`src/rtl/ascon_pack.sv`:
```
// Shared types and constants for the ASCON-128 AEAD controller.
// Round indices are 4-bit because the datapath round input is 0..11.
package ascon_pack;

   typedef enum logic [2:0] {
      ST_IDLE    = 3'd0,
      ST_INIT    = 3'd1,
      ST_WAIT_AD = 3'd2,
      ST_AD      = 3'd3,
      ST_WAIT_PT = 3'd4,
      ST_PT      = 3'd5,
      ST_FINAL   = 3'd6,
      ST_DONE    = 3'd7
   } state_fsm_t;

   localparam int         ROUNDS_A       = 12;
   localparam logic [3:0] ROUNDS_B_START = 4'd6;
   localparam logic [3:0] LAST_ROUND     = 4'(ROUNDS_A - 1);

   // Rounds at which the per-block side effects happen.
   localparam logic [3:0] ROUND_A_FIRST  = 4'd0;
   localparam logic [3:0] ROUND_A_CIPHER = 4'd1;
   localparam logic [3:0] ROUND_B_CIPHER = 4'd7;

endpackage

```
`src/rtl/ascon_round_counter.sv`:
```
// Permutation round counter: loads 0 (p12) or 6 (p6) and counts up,
// saturating at the last round so WAIT states see a stable value.
module ascon_round_counter
   import ascon_pack::*;
(
   input  logic       clock_i,
   input  logic       resetb_i,
   input  logic       init_a_i,
   input  logic       init_b_i,
   input  logic       en_i,
   output logic [3:0] round_o,
   output logic       last_o
);

   logic [3:0] round_q;
   logic [3:0] round_d;

   always_comb begin
      round_d = round_q;
      if (init_a_i) begin
         round_d = ROUND_A_FIRST;
      end else if (init_b_i) begin
         round_d = ROUNDS_B_START;
      end else if (en_i && (round_q != LAST_ROUND)) begin
         round_d = round_q + 4'd1;
      end
   end

   always_ff @(posedge clock_i or negedge resetb_i) begin
      if (!resetb_i) begin
         round_q <= 4'd0;
      end else begin
         round_q <= round_d;
      end
   end

   assign round_o = round_q;
   assign last_o  = (round_q == LAST_ROUND);

endmodule

```
`src/rtl/ascon_fsm.sv`:
```
// Moore controller sequencing the permutation_xor datapath through one
// ASCON-128 encryption: p12 init, one AD block, NB_BLOCKS PT blocks, p12 final.
module ascon_fsm
   import ascon_pack::*;
#(
   parameter int NB_BLOCKS = 4
) (
   input  logic       clock_i,
   input  logic       resetb_i,
   input  logic       start_i,
   input  logic       data_valid_i,
   output logic       ready_o,
   output logic       sel_o,
   output logic       en_reg_state_o,
   output logic [3:0] round_o,
   output logic       en_xor_data_o,
   output logic       en_xor_key_begin_o,
   output logic       en_xor_lsb_o,
   output logic       en_xor_key_end_o,
   output logic       en_cypher_begin_o,
   output logic       en_tag_end_o,
   output logic       cipher_valid_o,
   output logic       done_o,
   output state_fsm_t state_o
);

   localparam int            BW       = $clog2(NB_BLOCKS) + 1;
   localparam logic [BW-1:0] LAST_BLK = BW'(NB_BLOCKS - 1);

   state_fsm_t    state_q, state_d;
   logic [BW-1:0] blk_q, blk_d;
   logic          init_a, init_b, cnt_en;
   logic [3:0]    round;
   logic          last;

   ascon_round_counter u_round_counter (
      .clock_i  (clock_i),
      .resetb_i (resetb_i),
      .init_a_i (init_a),
      .init_b_i (init_b),
      .en_i     (cnt_en),
      .round_o  (round),
      .last_o   (last)
   );

   always_ff @(posedge clock_i or negedge resetb_i) begin
      if (!resetb_i) begin
         state_q <= ST_IDLE;
         blk_q   <= '0;
      end else begin
         state_q <= state_d;
         blk_q   <= blk_d;
      end
   end

   // Handshake: data_valid_i is only looked at while ready_o=1 (WAIT states);
   // the block is consumed on that edge and the permutation starts next cycle.
   always_comb begin
      state_d = state_q;
      blk_d   = blk_q;
      init_a  = 1'b0;
      init_b  = 1'b0;
      cnt_en  = 1'b0;
      case (state_q)
         ST_IDLE, ST_DONE: begin
            if (start_i) begin
               state_d = ST_INIT;
               init_a  = 1'b1;
            end
         end
         ST_INIT: begin
            cnt_en = 1'b1;
            if (last) state_d = ST_WAIT_AD;
         end
         ST_WAIT_AD: begin
            if (data_valid_i) begin
               state_d = ST_AD;
               init_b  = 1'b1;
            end
         end
         ST_AD: begin
            cnt_en = 1'b1;
            if (last) begin
               state_d = ST_WAIT_PT;
               blk_d   = '0;
            end
         end
         ST_WAIT_PT: begin
            if (data_valid_i) begin
               if (blk_q == LAST_BLK) begin
                  state_d = ST_FINAL;
                  init_a  = 1'b1;
               end else begin
                  state_d = ST_PT;
                  init_b  = 1'b1;
               end
            end
         end
         ST_PT: begin
            cnt_en = 1'b1;
            if (last) begin
               state_d = ST_WAIT_PT;
               blk_d   = blk_q + BW'(1);
            end
         end
         ST_FINAL: begin
            cnt_en = 1'b1;
            if (last) state_d = ST_DONE;
         end
         default: state_d = ST_IDLE;
      endcase
   end

   always_comb begin
      ready_o            = 1'b0;
      sel_o              = 1'b0;
      en_reg_state_o     = 1'b0;
      en_xor_data_o      = 1'b0;
      en_xor_key_begin_o = 1'b0;
      en_xor_lsb_o       = 1'b0;
      en_xor_key_end_o   = 1'b0;
      en_cypher_begin_o  = 1'b0;
      en_tag_end_o       = 1'b0;
      cipher_valid_o     = 1'b0;
      done_o             = 1'b0;
      case (state_q)
         ST_INIT: begin
            en_reg_state_o   = 1'b1;
            sel_o            = (round != ROUND_A_FIRST);
            en_xor_key_end_o = last;
         end
         ST_WAIT_AD, ST_WAIT_PT: begin
            ready_o = 1'b1;
            sel_o   = 1'b1;
         end
         ST_AD: begin
            sel_o          = 1'b1;
            en_reg_state_o = 1'b1;
            en_xor_data_o  = (round == ROUNDS_B_START);
            en_xor_lsb_o   = last;
         end
         ST_PT: begin
            sel_o             = 1'b1;
            en_reg_state_o    = 1'b1;
            en_xor_data_o     = (round == ROUNDS_B_START);
            en_cypher_begin_o = (round == ROUNDS_B_START);
            cipher_valid_o    = (round == ROUND_B_CIPHER);
         end
         ST_FINAL: begin
            sel_o              = 1'b1;
            en_reg_state_o     = 1'b1;
            en_xor_data_o      = (round == ROUND_A_FIRST);
            en_cypher_begin_o  = (round == ROUND_A_FIRST);
            en_xor_key_begin_o = (round == ROUND_A_FIRST);
            cipher_valid_o     = (round == ROUND_A_CIPHER);
            en_xor_key_end_o   = last;
            en_tag_end_o       = last;
         end
         ST_DONE: done_o = 1'b1;
         default: ;
      endcase
   end

   assign round_o = round;
   assign state_o = state_q;

endmodule

```
`config.mk`:
```
export PLATFORM = ihp-sg13g2
export DESIGN_NAME = ascon_fsm
export DESIGN_NICKNAME = d
export VERILOG_FILES = /design/src/rtl/ascon_pack.sv /design/src/rtl/ascon_round_counter.sv /design/src/rtl/ascon_fsm.sv
export SDC_FILE = /design/constraint.sdc
export NUM_CORES = 1
export LEC_CHECK = 0
export BUFFER_PORTS_ARGS = -buffer_cell sg13g2_buf_2
export CORE_AREA = 20 20 83 86
export DETAILED_ROUTE_END_ITERATION = 12
export DIE_AREA = 0 0 103 106
export HOLD_SLACK_MARGIN = 0.05
export SLEW_MARGIN = 5
export SYNTH_ARGS = -nofsm -noshare
export SYNTH_HDL_FRONTEND = slang
export SYNTH_SLANG_ARGS = --single-unit
```
`constraint.sdc`:
```
create_clock -name clock_i -period 1.35 [get_ports clock_i]
set_input_delay 0.2025 -clock clock_i [delete_from_list [all_inputs] [get_ports clock_i]]
set_output_delay 0.2025 -clock clock_i [all_outputs]
set_load 0.02 [all_outputs]
```
==> impl_results.md, run 1 <==
* Int Pwr at 0.000999 W
* Number of global-route vias before repair at 900
* Max Fclk at 0.804 GHz
* Gr ovfl total at 0
* Tap Count at 0
* Final period util at 92.1%
* FP Rows at 16
* Chip height at 106 um
* Power share of the sequential group at 39.6%
* Final worst setup slack at 0.106 ns
* Final hold violation count at 0
* Port-buffer cells at 21
* Count of cell types in the netlist at 27
* Synthesized area per cell at 12.5 um2
* Core area at 0.00377 mm2
* Clock power share at 6.0%
* Die area at 0.0109 mm2
* Commonest cells in the netlist: 16 x o21ai_1, 15 x nor2_1, 11 x nand2_1
* GP Congestion at 0.518
* Final nets at 154
* Via count at 915
* Largest area contributor in the netlist: dfrbpq_1
* First-pass GRT wire length at 5.36 mm
* #FFs+latches synth at 10
* Rel. slew slack at 89.9%
* Tot GR Track Use at 4.40%
* Routed wire per std cell at 23.3 um
* Net Count, Synth at 122
* Leak at 133 nW
* YS warnings at 1
* Initial Utilization at 39.1%
* Worst Path Arrival at 1.04 ns
* Antenna-violating nets left at 0
* First drt pass iteration count at 4
* Clock Path Buffers at 2
* Slew Viols, Final at 0
* Iteration-0 DRC Markers at 91
* Num CTS Buffers at 3
* Skew-Pair Late Insertion Delay at 0.16 ns
* CP Capture Type: primary output
* Io pins at 22
* Crit path time final at 1.24 ns
* Comb power frac at 54.4%
* Register area at 490 um2
* Final Util at 45.9%
* Detailed placement HPWL at 2.72 mm
* Initial antenna violation count at 0
* Area growth syn-to-layout at 17.5%
* Worst Tran Pin Value at 0.254 ns
* CTS tree: built
* Sequential area share after synthesis at 33.2%
* Crit path launch type: flop
* Pin count of the biggest net entering global routing at 9
* Routed wire length at 3.46 mm
* CTS root buf: buf_2
* Outcome: completed
* Sw power at 0.000758 W
* Syn Std Cell Area at 0.00148 mm2
* # fillers at 249
* Pre-CTS setup slack at 0.218 ns
* Via density at 6.18
* # DRC at 0
* Share of layout cells above drive strength 1 at 20.3%
* Synth top area share at 33.2%
* Final Setup Violations at 0
* Switching share of power at 43.1%
* Worst hold path type: in2async
* # diodes at 0
* RSZ-0062 raised after global routing: true
* WS Path Type: reg2out
* H-tree depth at 1
* Max IR drop VDD at 4.19 mV
* Top post-synthesis cells by area: dfrbpq_1 33%, o21ai_1 9.8%, nor2_1 7.4%, nand3_1 6.2%, nand2_1 5.4%
* Crit-path max FO at 8
* Die X at 103 um
* Commonest register cell after synthesis: dfrbpq_1
* Max-fanout violation count at 0
* Layout Skew at 0.000158 ns
* CP Data Required Time at 1.15 ns
* Clock slew seen by the registers of the worst setup and hold paths at 0.06 ns
* Pwr dens at 1010 mW/mm2
* Maxcap violations at 0
* Multi-input logic area at 902 um2
* Clock Sink Count at 10
* CTS Hold Bufs at 0
* Synth Instances at 118
* Most common cell in the netlist: o21ai_1
-- area by class of cell --
class | count | area share, %
flip-flops and latches | 10 | 28.3
repair buffers | 33 | 16.2
multi-input cells | 96 | 52.0
clock buffers | 3 | 1.57
inverters | 6 | 1.88
-- per-stage QoR --
stage	cell area [um2]	cells	hold WS, ns	power, W	TNS (ns)
after floorplan	1480	118	0.282	0.00135	0
after global placement	1680	144	0.293	0.00162	0
after detailed placement	1680	144	0.312	0.00162	0
after CTS	1710	147	0.210	0.00173	0
after global routing	1730	148	0.208	0.00188	-0.00966
final	1730	148	0.219	0.00176	0
-- state kept, by name (all words and copies together) (netlist names) --
register                 flops
u_round_counter.round_o      4
state_o                      3
blk_q                        3
-- layout by cell type, fill, tap and decap left out, types with 2 or more instances in the layout --
master,instances
buf_1,10
nor3_1,6
a21oi_1,6
buf_2,26
o21ai_1,16
nand4_1,3
nand2_1,10
nor2b_2,2
nor2b_1,4
or2_1,2
and2_1,3
inv_1,6
nor2_1,15
nand2b_1,2
dfrbpq_1,10
nand3_1,10
mux2_1,2
a22oi_1,5
-- logic make-up (layout without fill, tap and decap cells) --
group / Yosys count / in the layout / share of synthesized area [%]
buf+inv: 12 / 42 / 6.40
compound gates: 29 / 29 / 19.1
simple gates: 63 / 63 / 36.9
xor+xnor: 2 / 2 / 1.97
flops: 10 / 10 / 33.2
mux: 2 / 2 / 2.46
-- critical path: stages (launching register included) --
cell and delay, ns:
dfrbpq_1 0.28, buf_1 0.18, buf_2 0.15, nand2_1 0.08
a21oi_1 0.08, buf_2 0.11
-- per-layer routing --
| layer | track usage [%] | vias to the layer above | wire (um) | part of all wire [%] |
|---|---|---|---|---|
| Metal1 | - | 478 | - | - |
| Metal2 | 10.7 | 425 | 1670 | 48 |
| Metal3 | 7.41 | 12 | 1730 | 50 |
| Metal4 | 0 | 0 | 54 | 1.6 |
| Metal5 | 0 | - | 0 | 0 |
-- path summary, 6_finish.rpt --
kind,startpoint,end,slack [ns],cells after the start
worst max-delay path,state_o[1],ready_o,0.11,5
worst min-delay path,resetb_i,u_round_counter.round_o[3],0.22,1
max in group asynchronous,resetb_i,blk_q[2],0.82,2
min in group clock_i,data_valid_i,u_round_counter.round_o[2],0.28,3
worst max register to register,state_o[1],u_round_counter.round_o[1],0.20,6
worst min register to register,blk_q[2],blk_q[2],0.32,2
-- power by group through the flow --
| stage | clock (W) | sequential, W | combinational, W |
|---|---|---|---|
| finish | 0.000106 | 0.000696 | 0.000955 |
| global route | 0.000118 | 0.000711 | 0.00106 |
| CTS | 0.000111 | 0.000687 | 0.000930 |
| detailed placement | 0 | 0.000694 | 0.000925 |
| global placement | 0 | 0.000693 | 0.000927 |
| floorplan | 0 | 0.000716 | 0.000633 |
-- timing repair --
item	in CTS	in global routing
setup endpoints to repair	0	6
resized for setup	0	5
setup buffers	0	1
Power figures use the tool's default switching activity.
==> run 2, diff against run 1 <==
==> constraint.sdc (replaced) <==
create_clock -name clock_i -period 1.35 [get_ports clock_i]
set_input_delay 0.0675 -clock clock_i [delete_from_list [all_inputs] [get_ports clock_i]]
set_output_delay 0.0675 -clock clock_i [all_outputs]
set_load 0.02 [all_outputs]
==> impl_results.md, run 2 (same netlist as run 1, synthesis figures left out) <==
* Outcome: completed (unchanged)
* Via count at 904 (was 915)
* Cells along the critical path: and2_1, nand3_1, buf_1, a21oi_1, buf_2 (was buf_1, buf_2, nand2_1, a21oi_1, buf_2)
* Skew-Pair Late Insertion Delay at 0.16 ns (about the same)
* Setup bufs post-CTS at 0 (unchanged)
* Placed cell area at 0.00169 mm2 (was 0.00168 mm2)
* Slowest cell delay on critical path at 0.27 ns (was 0.28 ns)
* Clock power share at 6.3% (was 6.0%)
* Buf/Inv on CP at 2 (was 3)
* Rel. slew slack at 88.7% (was 89.9%)
* Pwr dens at 1010 mW/mm2 (about the same)
* Slew Viols, Final at 0 (unchanged)
* Routed wire length at 3.37 mm (was 3.46 mm)
* RSZ-0062 raised after global routing: false (was true)
* Core area at 0.00377 mm2 (unchanged)
* Final period util at 88.2% (was 92.1%)
* CP Data Required Time at 1.28 ns (was 1.15 ns)
* Area growth syn-to-layout at 16.6% (was 17.5%)
* CP Capture Type: primary output (unchanged)
* Final hold violation count at 0 (unchanged)
* Chip height at 106 um (unchanged)
* Power share of the sequential group at 40.4% (was 39.6%)
* Switching share of power at 42.6% (was 43.1%)
* Final Cell Area at 0.00172 mm2 (was 0.00173 mm2)
* Max IR drop VDD at 15.5 mV (was 4.19 mV)
* Maxcap violations at 0 (unchanged)
* Highest-count cells in the layout ignoring fill and taps: 25 x buf_2, 16 x o21ai_1, 15 x nor2_1 (was 26 x buf_2, 16 x o21ai_1, 15 x nor2_1)
* Final Setup Violations at 0 (unchanged)
* # fillers at 258 (was 249)
* Worst hold path type: in2async (unchanged)
* Pwr Total at 0.00173 W (was 0.00176 W)
* Routed wire per std cell at 22.9 um (was 23.3 um)
* PostCTS Resize Cnt at 0 (unchanged)
* Die area at 0.0109 mm2 (unchanged)
* Io pins at 22 (unchanged)
* Setup TNS at 0 ns (unchanged)
* Layout Skew at 0.00274 ns (was 0.000158 ns)
* Port-buffer cells at 21 (unchanged)
* Tot GR Track Use at 4.56% (was 4.40%)
* Slowest cell on the critical path: dfrbpq_1 (unchanged)
* Number of flip-flops in the largest register at 4 (unchanged)
* Int Pwr at 0.000994 W (was 0.000999 W)
* Clock Sink Count at 10 (unchanged)
* Iteration-0 DRC Markers at 71 (was 91)
* Final nets at 153 (was 154)
* Leak at 132 nW (was 133 nW)
* First drt pass iteration count at 4 (unchanged)
* Via density at 6.15 (was 6.18)
* Hold slack at 0.0757 ns (was 0.219 ns)
* Initial antenna violation count at 0 (unchanged)
* # DRC at 0 (unchanged)
* H-tree depth at 1 (unchanged)
* Crit path time final at 1.19 ns (was 1.24 ns)
* Detailed placement HPWL at 2.68 mm (was 2.72 mm)
* First-pass GRT wire length at 5.56 mm (was 5.36 mm)
* Antenna-violating nets left at 0 (unchanged)
* Max-fanout violation count at 0 (unchanged)
* Clock slew seen by the registers of the worst setup and hold paths at 0.06 ns (about the same)
* Crit path launch type: flop (unchanged)
* Comb power frac at 53.3% (was 54.4%)
* CTS tree: built (unchanged)
* # diodes at 0 (unchanged)
* Pin count of the biggest net entering global routing at 9 (unchanged)
* Family with the most delay on the worst path: simple AND/OR/NAND/NOR gates (was buffers and inverters)
* Clock Path Buffers at 2 (unchanged)
* Tap Count at 0 (unchanged)
* Final Util at 45.6% (was 45.9%)
* GP Congestion at 0.523 (was 0.518)
* Worst Path Arrival at 1.12 ns (was 1.04 ns)
* WS Path Type: reg2out (unchanged)
* CTS root buf: buf_2 (unchanged)
* Leading cell type in the layout, fill and taps excluded: buf_2 (unchanged)
* FP Rows at 16 (unchanged)
* Initial Utilization at 39.1% (unchanged)
* Num CTS Buffers at 3 (unchanged)
* Share of layout cells above drive strength 1 at 19.0% (was 20.3%)
* Number of global-route vias before repair at 963 (was 900)
* Die X at 103 um (unchanged)
* Max Fclk at 0.840 GHz (was 0.804 GHz)
* Worst Tran Pin Value at 0.283 ns (was 0.254 ns)
* Gr ovfl total at 0 (unchanged)
* CTS Hold Bufs at 0 (unchanged)
* Sw power at 0.000738 W (was 0.000758 W)
* Crit-path max FO at 8 (unchanged)
==> run 2: worst paths after layout <==
check                                                 from                    endpoint  slack, ns  depth (start not counted)
max in group asynchronous                         resetb_i  u_round_counter.round_o[2]       0.96                          2
worst min register to register                    blk_q[2]                    blk_q[2]       0.32                          2
min in group clock_i                          data_valid_i  u_round_counter.round_o[2]       0.16                          3
worst max register to register  u_round_counter.round_o[1]                    blk_q[1]       0.17                          5
worst max-delay path            u_round_counter.round_o[1]            en_xor_key_end_o       0.16                          5
worst min-delay path                              resetb_i  u_round_counter.round_o[3]       0.08                          1
==> run 2: worst register-to-register path, delay by kind of cell, from the launching register on <==
family | cells | stage delay, ns
AND/OR/NAND/NOR | 3 | 0.62
flip-flops | 1 | 0.27
AO/OA/AOI/OAI | 2 | 0.17
==> run 2: through the flow <==
| stage | cells | setup WS, ns |
|---|---|---|
| floorplan | 118 | 0.145 |
| global placement | 144 | 0.173 |
| detailed placement | 144 | 0.191 |
| CTS | 147 | 0.0832 |
| global route | 147 | 0.00281 |
| finish | 147 | 0.159 |
==> run 2: metal layers <==
metal	wire length [um]	vias to the layer above	GRT usage (%)
Metal2	1600	402	11.0
Metal3	1670	25	7.70
Metal1	-	477	-
Metal4	104	0	0
Metal5	0	-	0
==> run 2: power groups by stage <==
| stage | clock, W | sequential (W) | combinational (W) |
|---|---|---|---|
| after floorplan | 0 | 0.000716 | 0.000633 |
| after global placement | 0 | 0.000704 | 0.000914 |
| after detailed placement | 0 | 0.000705 | 0.000914 |
| after CTS | 0.000113 | 0.000698 | 0.000919 |
| after global routing | 0.000133 | 0.000719 | 0.00104 |
| final | 0.000108 | 0.000700 | 0.000924 |
==> run 2: final cells by class <==
cell class / instances / area [um2] / area share, %
clock buffers: 3 / 27.2 / 1.58
repair buffers: 32 / 272 / 15.8
inverters: 6 / 32.7 / 1.90
flip-flops and latches: 10 / 490 / 28.5
multi-input cells: 96 / 898 / 52.2
==> run 3, diff against run 2 <==
--- a/config.mk
+++ b/config.mk
@@ -5,6 +5,7 @@
 export SDC_FILE = /design/constraint.sdc
 export NUM_CORES = 1
 export LEC_CHECK = 0
+export ABC_AREA = 1
 export BUFFER_PORTS_ARGS = -buffer_cell sg13g2_buf_2
 export CORE_AREA = 20 20 83 86
 export DETAILED_ROUTE_END_ITERATION = 12
==> impl_results.md, run 3 <==
* CP Capture Type: flop (was primary output)
* Setup bufs post-CTS at 0 (unchanged)
* Via density at 5.51 (was 6.15)
* Number of global-route vias before repair at 812 (was 963)
* Gr ovfl total at 0 (unchanged)
* Max-fanout violation count at 0 (unchanged)
* WS Path Type: reg2reg (was reg2out)
* Worst Path Arrival at 1.21 ns (was 1.12 ns)
* Leading cell type in the layout, fill and taps excluded: nand2_1 (was buf_2)
* Iteration-0 DRC Markers at 57 (was 71)
* Routed wire length at 2.92 mm (was 3.37 mm)
* GP Congestion at 0.561 (was 0.523)
* Leak at 139 nW (was 132 nW)
* CP Data Required Time at 1.40 ns (was 1.28 ns)
* Worst hold path type: in2async (unchanged)
* Initial antenna violation count at 0 (unchanged)
* Final worst setup slack at 0.197 ns (was 0.159 ns)
* # DRC at 0 (unchanged)
* Skew-Pair Late Insertion Delay at 0.16 ns (about the same)
* Count of cell types in the netlist at 18 (was 27)
* Most common cell on crit path: nand2_1
* Pwr Total at 0.00162 W (was 0.00173 W)
* Worst Tran Pin Value at 0.228 ns (was 0.283 ns)
* Detailed placement HPWL at 2.51 mm (was 2.68 mm)
* Clock Sink Count at 10 (unchanged)
* Syn Std Cell Area at 0.00135 mm2 (was 0.00148 mm2)
* Commonest cells in the netlist: 28 x nand2_1, 16 x inv_1, 13 x nor2_1 (was 16 x o21ai_1, 15 x nor2_1, 11 x nand2_1)
* Synth top area share at 36.3% (was 33.2%)
* Chip height at 106 um (unchanged)
* Antenna-violating nets left at 0 (unchanged)
* Max Fclk at 0.867 GHz (was 0.840 GHz)
* Net Count, Synth at 118 (was 122)
* Num CTS Buffers at 3 (unchanged)
* CTS Hold Bufs at 0 (unchanged)
* Setup TNS at 0 ns (unchanged)
* Tot GR Track Use at 3.94% (was 4.56%)
* Maxcap violations at 0 (unchanged)
* First drt pass iteration count at 4 (unchanged)
* Number of flip-flops in the largest register at 4 (unchanged)
* Pwr dens at 1010 mW/mm2 (about the same)
* Synthesized area per cell at 11.8 um2 (was 12.5 um2)
* Crit path time final at 1.15 ns (was 1.19 ns)
* PostCTS Resize Cnt at 0 (unchanged)
* H-tree depth at 1 (unchanged)
* Port-buffer cells at 21 (unchanged)
* Final nets at 150 (was 153)
* Commonest register cell after synthesis: dfrbpq_1 (unchanged)
* Final hold violation count at 0 (unchanged)
* YS warnings at 1 (unchanged)
* Most common cell in the netlist: nand2_1 (was o21ai_1)
* Slowest cell on the critical path: dfrbpq_1 (unchanged)
* Top post-synthesis cells by area: dfrbpq_1 36%, nand2_1 15%, nand3_1 7.4%, nor2_1 7.0%, inv_1 6.5% (was dfrbpq_1 33%, o21ai_1 9.8%, nor2_1 7.4%, nand3_1 6.2%, nand2_1 5.4%)
* # fillers at 262 (was 258)
* Sequential area share after synthesis at 36.3% (was 33.2%)
* CTS root buf: buf_2 (unchanged)
* Routed wire per std cell at 20.3 um (was 22.9 um)
* # diodes at 0 (unchanged)
* Highest-count cells in the layout ignoring fill and taps: 28 x nand2_1, 25 x buf_2, 16 x inv_1 (was 25 x buf_2, 16 x o21ai_1, 15 x nor2_1)
* FP Rows at 16 (unchanged)
* Crit-path max FO at 5 (was 8)
* Rel. slew slack at 90.9% (was 88.7%)
* Clock Path Buffers at 2 (unchanged)
* Core area at 0.00377 mm2 (unchanged)
* Synth Instances at 114 (was 118)
* Pre-CTS setup slack at 0.218 ns (was 0.191 ns)
* Clock slew seen by the registers of the worst setup and hold paths at 0.06 ns (about the same)
* Crit path launch type: flop (unchanged)
* Final Setup Violations at 0 (unchanged)
* Max IR drop VDD at 8.54 mV (was 15.5 mV)
* RSZ-0062 raised after global routing: false (unchanged)
* Layout Skew at 0.00707 ns (was 0.00274 ns)
* #FFs+latches synth at 10 (unchanged)
* Final period util at 85.4% (was 88.2%)
* Die area at 0.0109 mm2 (unchanged)
* First-pass GRT wire length at 4.71 mm (was 5.56 mm)
* Largest area contributor in the netlist: dfrbpq_1 (unchanged)
* Initial Utilization at 35.8% (was 39.1%)
* Outcome: completed (unchanged)
* Pin count of the biggest net entering global routing at 9 (unchanged)
* Via count at 794 (was 904)
* Die X at 103 um (unchanged)
* Slew Viols, Final at 0 (unchanged)
* Slowest cell delay on critical path at 0.23 ns (was 0.27 ns)
* Tap Count at 0 (unchanged)
* Share of layout cells above drive strength 1 at 21.5% (was 19.0%)
* Final Util at 42.3% (was 45.6%)
* CTS tree: built (unchanged)
* Io pins at 22 (unchanged)
* Area growth syn-to-layout at 18.3% (was 16.6%)
* Cells along the critical path: buf_1, inv_1, nor3_1, nand2_1, a21oi_1, nor2_1, nand2_1, nand2_1, nand2_1 (was and2_1, nand3_1, buf_1, a21oi_1, buf_2)
run 3: per-layer routing:
layer	vias up	routed length [um]	global-route usage, %
Metal1	427	-	-
Metal2	352	1390	9.47
Metal3	15	1440	6.68
Metal4	0	92	0
Metal5	-	0	0
run 3: layout make-up:
| cell class | count | area [um2] | share of cell area [%] |
|---|---|---|---|
| inverters | 17 | 94.3 | 5.91 |
| repair buffers | 28 | 243 | 15.2 |
| clock buffers | 3 | 27.2 | 1.70 |
| multi-input cells | 86 | 742 | 46.5 |
| flip-flops and latches | 10 | 490 | 30.7 |
run 3: kinds of logic after synthesis:
| family | count (synthesis) | synth area share, % |
|---|---|---|
| buffers and inverters | 18 | 8.74 |
| AOI/OAI and AO/OA | 10 | 6.85 |
| DFF | 10 | 36.3 |
| xor gates and xnor gates | 4 | 4.30 |
| and+or+nand+nor | 72 | 43.8 |
run 3: critical path: cells and delay by family (launching register included):
family | cells | cell delay, ns
AOI/OAI and AO/OA | 1 | 0.12
and+or+nand+nor | 6 | 0.50
DFF | 1 | 0.23
buffers and inverters | 2 | 0.20
run 3: final timing paths:
| check | from | end | slack (ns) | cells past startpoint |
|---|---|---|---|---|
| setup / recovery | state_o[2] | u_round_counter.round_o[1] | 0.20 | 9 |
| hold / removal | resetb_i | u_round_counter.round_o[3] | 0.10 | 1 |
| setup reg to reg | state_o[2] | u_round_counter.round_o[1] | 0.20 | 9 |
| hold reg to reg | blk_q[1] | blk_q[1] | 0.31 | 2 |
| max in group asynchronous | resetb_i | state_o[0] | 0.95 | 2 |
| min in group clock_i | data_valid_i | u_round_counter.round_o[1] | 0.17 | 5 |
run 3: report_power, final:
group / total, W / switching [W] / internal, W
logic: 0.000881 / 0.000539 / 0.000342
registers: 0.000632 / 0.0000783 / 0.000554
clock network: 0.000107 / 0.0000629 / 0.0000443
run 3: metrics by stage:
step | instance area [um2] | hold slack, ns | cells
final | 1600 | 0.101 | 144
after global routing | 1600 | 0.0926 | 144
after CTS | 1600 | 0.0984 | 144
after detailed placement | 1570 | 0.276 | 141
after global placement | 1570 | 0.272 | 141
after floorplan | 1350 | 0.165 | 114
